<file path="src/rtl/mux_pipe.sv">
// Registered N-way operand select with valid/ready on both sides and a 2-entry skid buffer.
// Optional same-cycle bypass from EMPTY is enabled by defining MUX_PIPE_BYPASS_EN.
module mux_pipe #(
    parameter  int WIDTH = 32,
    parameter  int N_IN  = 4,
    localparam int SEL_W = (N_IN > 1) ? $clog2(N_IN) : 1
) (
    input  logic                  clk,
    input  logic                  rst_n,
    input  logic                  flush,
    input  logic [N_IN*WIDTH-1:0] in_data,
    input  logic [SEL_W-1:0]      sel,
    input  logic                  in_valid,
    output logic                  in_ready,
    output logic [WIDTH-1:0]      out_data,
    output logic                  out_err,
    output logic                  out_valid,
    input  logic                  out_ready
);

    typedef enum logic [1:0] {
        EMPTY,
        ONE,
        FULL
    } state_e;

    state_e           state_q, state_d;
    logic [WIDTH-1:0] main_data_q, main_data_d;
    logic [WIDTH-1:0] skid_data_q, skid_data_d;
    logic             main_err_q, main_err_d;
    logic             skid_err_q, skid_err_d;

    logic [WIDTH-1:0] sel_data;
    logic             sel_err;
    logic             bypass;
    logic             in_fire;
    logic             out_fire;

    // Out-of-range selects return zero and flag the entry instead of aliasing a channel.
    always_comb begin
        sel_data = '0;
        sel_err  = (int'(sel) >= N_IN);
        for (int k = 0; k < N_IN; k++) begin
            if (int'(sel) == k) begin
                sel_data = in_data[k*WIDTH +: WIDTH];
            end
        end
    end

`ifdef MUX_PIPE_BYPASS_EN
    assign bypass = (state_q == EMPTY) && out_ready && !flush && in_valid;
`else
    assign bypass = 1'b0;
`endif

    assign in_ready  = (state_q != FULL) && !flush;
    assign out_valid = (state_q != EMPTY) || bypass;
    assign out_data  = bypass ? sel_data : main_data_q;
    assign out_err   = bypass ? sel_err  : main_err_q;
    assign in_fire   = in_valid && in_ready;
    assign out_fire  = out_valid && out_ready;

    always_comb begin
        // NOTE: every next-state signal gets its hold value first so no path infers a latch.
        state_d     = state_q;
        main_data_d = main_data_q;
        main_err_d  = main_err_q;
        skid_data_d = skid_data_q;
        skid_err_d  = skid_err_q;

        if (flush) begin
            state_d     = EMPTY;
            main_data_d = '0;
            main_err_d  = 1'b0;
            skid_data_d = '0;
            skid_err_d  = 1'b0;
        end else begin
            unique case (state_q)
                EMPTY: begin
                    if (in_fire && !bypass) begin
                        main_data_d = sel_data;
                        main_err_d  = sel_err;
                        state_d     = ONE;
                    end
                end
                ONE: begin
                    if (in_fire && out_fire) begin
                        main_data_d = sel_data;
                        main_err_d  = sel_err;
                    end else if (in_fire) begin
                        skid_data_d = sel_data;
                        skid_err_d  = sel_err;
                        state_d     = FULL;
                    end else if (out_fire) begin
                        state_d = EMPTY;
                    end
                end
                FULL: begin
                    // Skid always holds the younger word, so it moves up only after main leaves.
                    if (out_fire) begin
                        main_data_d = skid_data_q;
                        main_err_d  = skid_err_q;
                        state_d     = ONE;
                    end
                end
                default: state_d = EMPTY;
            endcase
        end
    end

    // NOTE: non-blocking assignments so all registers update from the same pre-edge values.
    always_ff @(posedge clk or negedge rst_n) begin
        if (!rst_n) begin
            state_q     <= EMPTY;
            main_data_q <= '0;
            main_err_q  <= 1'b0;
            skid_data_q <= '0;
            skid_err_q  <= 1'b0;
        end else begin
            state_q     <= state_d;
            main_data_q <= main_data_d;
            main_err_q  <= main_err_d;
            skid_data_q <= skid_data_d;
            skid_err_q  <= skid_err_d;
        end
    end

endmodule
</file>
<file path="config.mk">
export PLATFORM = asap7
export DESIGN_NAME = mux_pipe
export DESIGN_NICKNAME = d
export VERILOG_FILES = /design/src/rtl/mux_pipe.sv
export SDC_FILE = /design/constraint.sdc
export NUM_CORES = 1
export LEC_CHECK = 0
export BUFFER_PORTS_ARGS = -buffer_cell BUFx2_ASAP7_75t_R
export CORE_MARGIN = 1
export CORE_UTILIZATION = 59
export CORNER = BC
export DETAILED_ROUTE_END_ITERATION = 10
export PLACE_DENSITY = 0.89
export SKIP_LAST_GASP = 1
export SLEW_MARGIN = 5
export SYNTH_ARGS = -nofsm -noshare
export SYNTH_HDL_FRONTEND = slang
export SYNTH_SLANG_ARGS = --single-unit
export TNS_END_PERCENT = 100
</file>
<file path="constraint.sdc">
# times in ps, capacitances in fF
create_clock -name clk -period 530 [get_ports clk]
set_clock_uncertainty 20 [all_clocks]
set_input_delay 26.5 -clock clk [delete_from_list [all_inputs] [get_ports clk]]
set_output_delay 26.5 -clock clk [all_outputs]
set_load 1 [all_outputs]
</file>
==> impl_metrics.ini, run 1 <==
[clocking]
clk_latency_ps = 48
cts.path.max_buffers = 2
cts_setup_buffers = 0
tritoncts = done
cts_hold_buffers = 94
cts_sinks = 66
cts_buffers = 9
htreeDepth = 3
path_clk_slew_ps = 19
cts_resized = 0
clock-root-buffer = BUFx4

[global_route]
grt_max_degree = 82
grt_usage_pct = 13.0
grt_pass1_wl_um = 3030
grt_overflow = 0
grt_pass1_vias = 6400

[timing]
min_period_ps = 374
fmax_ghz = 2.67
worst_pin_slew_ps = 280
finalSetupTns_ps = 0
setup_ws_ps = 156
rsz0062_at_grt = false
slew_headroom_pct = 12.4
hold_violations = 0
slew_viol_final = 0
fin_crit_sh_pct = 70.6
setup_viol = 0

[floorplanning]
die_y_um = 13.5
core_area_um2 = 130
die_x_um = 13.5
dieArea_um2 = 183
start_util_pct = 60.2
placement_rows = 42
io_pins = 170

[synth]
synthTopCellsByArea = DFFASRHQNx1, AO211x2, OA31x2
avgSynthCellArea_um2 = 0.139
async_reset_ff_share_pct = 100
synth.largest_area_cell = DFFASRHQNx1
synth_top_cell_area_share_pct = 32.0
postSynthRegisterBits = 66
netlist_area_um2 = 78.2
synthFlopType = DFFASRHQNx1
synth-seq-area-share_pct = 32.0
ys_types = 20
syn_inst = 561
ys_warn_count = 1

[critical_path]
critPathRequiredTime_ps = 543
path_cells = BUFx3 -> INVx1 -> OR3x1 -> NOR2x1 -> OA31x2
end_kind = register
worstSetupPathType = reg -> reg
worst-path-max-fanout = 33
slowest_stage = OR3x1
max_stage_delay_ps = 118
cp.arrival_ps = 387
critPathLaunchType = register

[pwr]
power_w = 0.000586
vdd_drop_max_uv = 2060
p_per_area_mw_per_mm2 = 5800
p_leak_nw = 41.3

[placement]
place_ws_ps = 158
dpl.hpwl_um = 1250
gp_congestion = 0.557
placed_area_um2 = 92.0
portBuffers = 168

[routing]
vias = 6580
drc_errors = 0
vias_per_cell = 6.97
ant_nets = 0
wire_per_inst_um = 2.04
drt-pass1-iter-count = 4
drtIter0Drc = 190
totalWireLength_um = 1930

[cells_and_area]
fillers = 535
multi_input_area_um2 = 44.1
fin_nets = 990
layout-area-overhead-vs-synth_pct = 29.2
ff_latch_area_um2 = 25.0
final_cell_mix = BUFx2, INVx1, AO21x1, DFFASRHQNx1, TIEHIx1
drive_gt1_share_pct = 45.1
diodes = 0
final_cell_area_um2 = 101
layout_commonest_cell = BUFx2

[hold_path]
hold_class = in -> reg

[flow_run]
maxCapViolations = 0

[outcome]
outcome = complete, no violations
cells in the mapped netlist, types with 16 or more instances:
library cell and number:
AO211x2 32, AO21x1 69, AOI211x1 32, BUFx2 36, BUFx3 16, DFFASRHQNx1 66, INVx1 101, NAND2x1 35
NOR2x1 65, OA211x2 32, OA31x2 32, OAI22x1 32
through the flow:
stage	instances	hold WS, ps	utilization [%]
after floorplan	626	-10.4	-
after global placement	827	19.4	70.6
after detailed placement	829	19.5	70.9
after CTS	939	0.0201	77.5
after global routing	944	0.0578	77.8
final	944	0.335	77.8
logic make-up (layout without fill, tap and decap cells):
kind of cell	count (synthesis)	in the layout	synth area share (%)
AOI/OAI and AO/OA	232	232	44.6
buffers and inverters	157	391	11.5
DFF	66	66	32.0
and+or+nand+nor	104	104	11.8
other	2	67	0.112
critical path: cells and delay by family (launching register included):
family / cells / cell delay (ps)
simple gates: 2 / 146
compound gates: 1 / 26
buf+inv: 2 / 59
flops: 1 / 85
power breakdown:
part           total (W)  internal [W]  leakage (nW)  switching [W]
clock network   0.000148     0.0000756          1.44      0.0000722
logic           0.000242      0.000123          32.5       0.000119
registers       0.000196      0.000179          7.43      0.0000167
total           0.000586      0.000378          41.3       0.000208
flip-flops by register name, indices dropped and copies added, names as in the netlist:
signal and cells:
main_data_q 32, state_q 2, skid_data_q 32
final cells by class:
class	instances	share of cell area, %
clock inverters	3	0.245
tie cells	67	2.90
clock buffers	13	1.56
repair buffers	274	20.1
multi-input cells	336	43.6
well taps	84	2.42
inverters	101	4.37
flip-flops and latches	66	24.8
final timing paths:
check	start	endpoint	slack (ps)	cells past startpoint
max	state_q[0]$_DFFE_PN0P_	main_data_q[17]$_DFFE_PN0P_	156	5
min	in_data[75]	skid_data_q[11]$_DFFE_PN0P_	0.3	5
max reg2reg	state_q[0]$_DFFE_PN0P_	main_data_q[17]$_DFFE_PN0P_	156	5
min reg2reg	skid_data_q[7]$_DFFE_PN0P_	skid_data_q[7]$_DFFE_PN0P_	20	1
max in group asynchronous	rst_n	main_data_q[28]$_DFFE_PN0P_	426	2
min in group asynchronous	rst_n	main_data_q[2]$_DFFE_PN0P_	2	2
per-layer routing:
| metal | vias to the layer above | wire length, um | track usage (%) |
|---|---|---|---|
| M1 | 2442 | - | - |
| M2 | 3484 | 597 | 26.9 |
| M3 | 572 | 974 | 27.5 |
| M4 | 82 | 284 | 5.17 |
| M5 | 0 | 72 | 3.90 |
| M6 | 0 | 0 | 0 |
| M7 | - | 0 | 0 |
Power figures use the tool's default switching activity.
==> run 2: changes to the inputs <==
--- a/config.mk
+++ b/config.mk
@@ -5,12 +5,13 @@
 export SDC_FILE = /design/constraint.sdc
 export NUM_CORES = 1
 export LEC_CHECK = 0
+export ABC_AREA = 1
 export BUFFER_PORTS_ARGS = -buffer_cell BUFx2_ASAP7_75t_R
 export CORE_MARGIN = 1
-export CORE_UTILIZATION = 59
+export CORE_UTILIZATION = 54
 export CORNER = BC
 export DETAILED_ROUTE_END_ITERATION = 10
-export PLACE_DENSITY = 0.89
+export PLACE_DENSITY = 0.83
 export SKIP_LAST_GASP = 1
 export SLEW_MARGIN = 5
 export SYNTH_ARGS = -nofsm -noshare
==> constraint.sdc (replaced) <==
# times in ps, capacitances in fF
create_clock -name clk -period 390 [get_ports clk]
set_clock_uncertainty 20 [all_clocks]
set_input_delay 19.5 -clock clk [delete_from_list [all_inputs] [get_ports clk]]
set_output_delay 19.5 -clock clk [all_outputs]
set_load 1 [all_outputs]
==> run 2 against run 1 <==
Compared with the run above: critical path type is now reg -> out; die area increased by 4.4%; critical endpoint is now in_ready; synthesized cell count increased by 5.5%; the run now ends with hold timing unresolved; sequential power increased by 13%; synthesized area decreased by 3.7%.
==> impl_metrics.ini, run 2 <==
[global_route]
grt_use_m4_pct = 4.82
use_m3_pct = 28.6
grt_pass1_vias = 7260
grt_overflow = 0
grt_max_degree = 67
grt_usage_pct = 13.7
grt_busiest_layer = M3
grtUsagem2_pct = 27.0
grt_pass1_wl_um = 3380

[placement]
dp_cells = 872
dpl.hpwl_um = 1360
gp_congestion = 0.568
portBuffers = 168

[synth]
synth_top_cell_area_share_pct = 33.2
syn_inst = 592
postSynthRegisterBits = 66
yosys.area_share.simple_pct = 13.2
synth.largest_area_cell = DFFASRHQNx1
synth_fa_ha_area_share_pct = 0
synth_compound_area_share_pct = 40.5
ys_warn_count = 1
synthFlopType = DFFASRHQNx1
ys_types = 27
synth_comb_area_leader = compound AO/OA/AOI/OAI gates
synthTopCellsByArea = DFFASRHQNx1, OAI21x1, AOI21x1
async_reset_ff_share_pct = 100
yosysMostFrequentCell = OAI21x1
avgSynthCellArea_um2 = 0.127
netlist_top_cells_count = OAI21x1, INVx1, AOI21x1
synth-xor-area-share_pct = 0
synth-seq-area-share_pct = 33.2
netlist_area_um2 = 75.3

[timing]
rsz0062_at_grt = false
fmax_ghz = 3.66
holdWs_ps = -1.37
setup_viol = 0
finalSetupTns_ps = 0
slew_headroom_pct = 19.2
worst_pin_slew_ps = 258
fin_crit_sh_pct = 70.0
slew_viol_final = 0
min_period_ps = 273
hold_violations = 1

[cells_and_area]
ff_latch_area_um2 = 25.0
fin_util_pct = 77.9
layout-area-overhead-vs-synth_pct = 41.3
drive_gt1_share_pct = 43.2
fillers = 532
top_regs = main_data_q x32, skid_data_q x32, state_q x2
final_cells = 1098
fin_nets = 1142
final_cell_mix = BUFx2, OAI21x1, INVx1, AOI21x1
multi_input_area_um2 = 40.4
layout_commonest_cell = BUFx2
diodes = 0

[routing]
vias = 7363
wire_per_inst_um = 1.97
drc_errors = 0
drtIter0Drc = 153
totalWireLength_um = 2170
drt-pass1-iter-count = 4
vias_per_cell = 6.71
ant_nets = 0

[floorplanning]
die_y_um = 13.8
start_util_pct = 55.1
dieArea_um2 = 191
io_pins = 170
placement_rows = 43
core_area_um2 = 137
die_x_um = 13.8

[outcome]
outcome = finished with violations
violations = hold timing

[pwr]
vdd_drop_max_uv = 3000
p_leak_nw = 52.9
p_per_area_mw_per_mm2 = 7600
power_w = 0.000809

[critical_path]
worstSetupPathType = reg -> out
critPathRequiredTime_ps = 351
critPathLaunchType = register
r2r_cells = 5
end_kind = output pin
reg2reg_from = state_q[0]$_DFFE_PN0P_
crit_start = state_q[1]$_DFFE_PN0P_
rrSetupSlack_ps = 125
worst_r2r_endpoint = main_data_q[30]$_DFFE_PN0P_
worst-path-max-fanout = 34
cp.arrival_ps = 233

[flow_run]
maxCapViolations = 0

[clocking]
tritoncts = done
path_clk_slew_ps = 16
clock-root-buffer = BUFx4
cts_sinks = 66
cts.path.max_buffers = 2
htreeDepth = 3
cts_buffers = 9
clk_latency_ps = 47

[hold_path]
hold_class = in -> async
## run 2: kinds of logic after synthesis
logic type | count (synthesis)
compound gates | 257
buf+inv | 159
flops | 66
other cells | 2
simple gates | 108
## run 2: how the worst max path moves through the flow
stage,endpoint,slack [ps],depth (start not counted)
after floorplan,skid_data_q[9]$_DFFE_PN0P_,194,10
after global placement,main_data_q[6]$_DFFE_PN0P_,133,5
after detailed placement,main_data_q[30]$_DFFE_PN0P_,128,8
after CTS,in_ready,117,4
after global routing,in_ready,111,4
final,in_ready,117,4
## run 2: where the power goes
part | switching [W] | internal (W) | total [W]
registers | 0.0000116 | 0.000209 | 0.000221
logic | 0.000205 | 0.000154 | 0.000359
clock network | 0.0000970 | 0.000132 | 0.000229
## run 2: per-stage QoR
step / worst slack (ps) / cell area, um^2
2_1_floorplan: 194 / 78.1
3_3_place_gp: 133 / 89.0
3_5_place_dp: 128 / 89.0
4_1_cts: 117 / 104
5_1_grt: 111 / 106
6_report: 117 / 106
## run 2: worst max-delay path: stages (launching register included)
cell and delay (ps):
DFFASRHQNx1 67, INVx3 13, AOI21x1 17, BUFx3 54, BUFx2 28
## run 2: timing repair
action	in CTS	in global routing
hold endpoints to repair	66	16
gates resized for setup	0	0
hold buffers	180	30
setup buffers	0	0
## run 2: layout make-up
class / count / share of cell area [%]
Sequential cell: 66 / 23.5
Multi-Input combinational cell: 365 / 38.0
Clock inverter: 2 / 0.151
Timing Repair Buffer: 387 / 26.6
Inverter: 111 / 4.75
Clock buffer: 14 / 1.85
Tap cell: 86 / 2.36
Tie cell: 67 / 2.75
## run 2: routing by layer
layer | vias up | share of wire, % | routed length (um)
M7 | - | 0 | 0
M6 | 0 | 0 | 0
M5 | 0 | 6.8 | 147
M4 | 149 | 15 | 332
M3 | 728 | 51 | 1100
M2 | 3790 | 27 | 586
M1 | 2696 | - | -
==> run 3: changes to the inputs <==
==> constraint.sdc (replaced) <==
# times in ps, capacitances in fF
create_clock -name clk -period 280 [get_ports clk]
set_clock_uncertainty 20 [all_clocks]
set_input_delay 14 -clock clk [delete_from_list [all_inputs] [get_ports clk]]
set_output_delay 14 -clock clk [all_outputs]
set_load 1 [all_outputs]
==> run 3 against run 2 <==
Compared with the run above: the run now ends clean; register-to-register slack worse by 100 ps; wire length grew 15%; die area did not move; largest power group unchanged.
==> impl_metrics.ini, run 3 (synthesis gave the netlist of run 2 again) <==
[routing]
wire_per_inst_um = 2.13
drtIter0Drc = 143
vias_per_cell = 6.79
totalWireLength_um = 2480
vias = 7915
drc_errors = 0
ant_nets = 0
drt-pass1-iter-count = 4

[clocking]
tritoncts = done
cts_sinks = 66
path_clk_slew_ps = 20
cts_buffers = 9
htreeDepth = 3
clock-root-buffer = BUFx4
cts.path.max_buffers = 2
cts_resized = 0
clk_latency_ps = 47

[cells_and_area]
fin_nets = 1210
layout-area-overhead-vs-synth_pct = 48.3
final_cells = 1166
top_regs = main_data_q x32, skid_data_q x32, state_q x2
final_cell_mix = BUFx2, OAI21x1, INVx1, AOI21x1
diodes = 0
drive_gt1_share_pct = 46.8
fin_util_pct = 81.7
layout_commonest_cell = BUFx2

[critical_path]
critPathLaunchType = register
path_cells = NAND2x2 -> NOR2x2 -> NAND2x2 -> NAND2x2 -> INVx3 -> NAND2x2 -> BUFx3 -> OAI21x1 -> BUFx2
worst-path-max-fanout = 12
worst_r2r_endpoint = main_data_q[10]$_DFFE_PN0P_
crit_family = simple AND/OR/NAND/NOR gates
worstSetupPathType = reg -> reg
r2r_cells = 9
cp.arrival_ps = 271
cpMostUsedCell = NAND2x2
slowest_stage = DFFASRHQNx1
reg2reg_from = state_q[0]$_DFFE_PN0P_
rrSetupSlack_ps = 24
critPathRequiredTime_ps = 296
max_stage_delay_ps = 70
end_kind = register
path_buf_inv = 3

[floorplanning]
placement_rows = 43
start_util_pct = 55.1
die_x_um = 13.8
die_y_um = 13.8
core_area_um2 = 137
io_pins = 170
dieArea_um2 = 191

[timing]
finalSetupTns_ps = 0
holdWs_ps = 0.333
rsz0062_at_grt = false
slew_viol_final = 0
slew_headroom_pct = 63.5
fmax_ghz = 3.91
worst_pin_slew_ps = 117
min_period_ps = 256
setup_viol = 0
fin_crit_sh_pct = 91.3
hold_violations = 0

[global_route]
grt_overflow = 0
use_m3_pct = 29.0
grt_pass1_vias = 7247
grt_max_degree = 36
grt_pass1_wl_um = 3440
grt_busiest_layer = M3
grtUsagem2_pct = 28.5
grt_use_m4_pct = 4.39
grt_usage_pct = 13.8

[placement]
portBuffers = 168
dpl.hpwl_um = 1390
gp_congestion = 0.564
dp_cells = 882

[pwr]
p_per_area_mw_per_mm2 = 10300
vdd_drop_max_uv = 3800
power_w = 0.00115
p_leak_nw = 57.2

[hold_path]
hold_end = main_data_q[6]$_DFFE_PN0P_
hold_class = in -> reg
hp-start = in_data[70]
whs_path_depth = 7

[flow_run]
maxCapViolations = 0

[outcome]
outcome = complete, no violations
run 3: layer usage:
metal,vias to the layer above,wire length [um]
M7,-,0
M6,0,0
M5,0,173
M4,167,381
M3,891,1270
M2,4025,657
M1,2832,-
run 3: layout make-up:
type	count	area [um^2]
clock buffer	14	1.87
clock inverter	2	0.175
fill	469	25.0
inverter	111	5.06
multi-input combinational	365	40.4
sequential	66	25.0
tap	86	2.51
tie	67	2.93
timing repair buffer	455	33.7
run 3: worst max-delay path by stage:
stage                                 from                          end  slack, ps  cells after the start
finish              state_q[0]$_DFFE_PN0P_  main_data_q[10]$_DFFE_PN0P_         24                      9
global route        state_q[0]$_DFFE_PN0P_  main_data_q[10]$_DFFE_PN0P_         16                      9
CTS                 state_q[0]$_DFFE_PN0P_  main_data_q[20]$_DFFE_PN0P_         38                      8
detailed placement  state_q[0]$_DFFE_PN0P_  main_data_q[12]$_DFFE_PN0P_         41                      8
global placement    state_q[0]$_DFFE_PN0P_  main_data_q[14]$_DFFE_PN0P_         46                      8
floorplan           state_q[1]$_DFFE_PN0P_   skid_data_q[9]$_DFFE_PN0P_         84                     10
run 3: worst min-delay path, delay by kind of cell:
kind                   cells  cell delay, ps
buffers and inverters      3              36
AO/OA/AOI/OAI              4              31
run 3: repair_timing:
item | 4_1_cts | 5_1_grt
setup buffers | 0 | 0
hold buffers | 180 | 88
hold endpoints to repair | 97 | 36
run 3: through the flow:
| stage | setup WS, ps | area, um^2 |
|---|---|---|
| final | 24.3 | 112 |
| after global routing | 16.2 | 112 |
| after CTS | 37.6 | 105 |
| after detailed placement | 40.6 | 90.1 |
| after global placement | 45.9 | 90.1 |
| after floorplan | 83.5 | 78.1 |
run 3: where the power goes:
part           switching [W]  total [W]  internal (W)  leakage (nW)
Sequential         0.0000174   0.000308      0.000291          6.94
Clock               0.000137   0.000311      0.000173          1.70
Combinational       0.000298   0.000530      0.000232          48.6
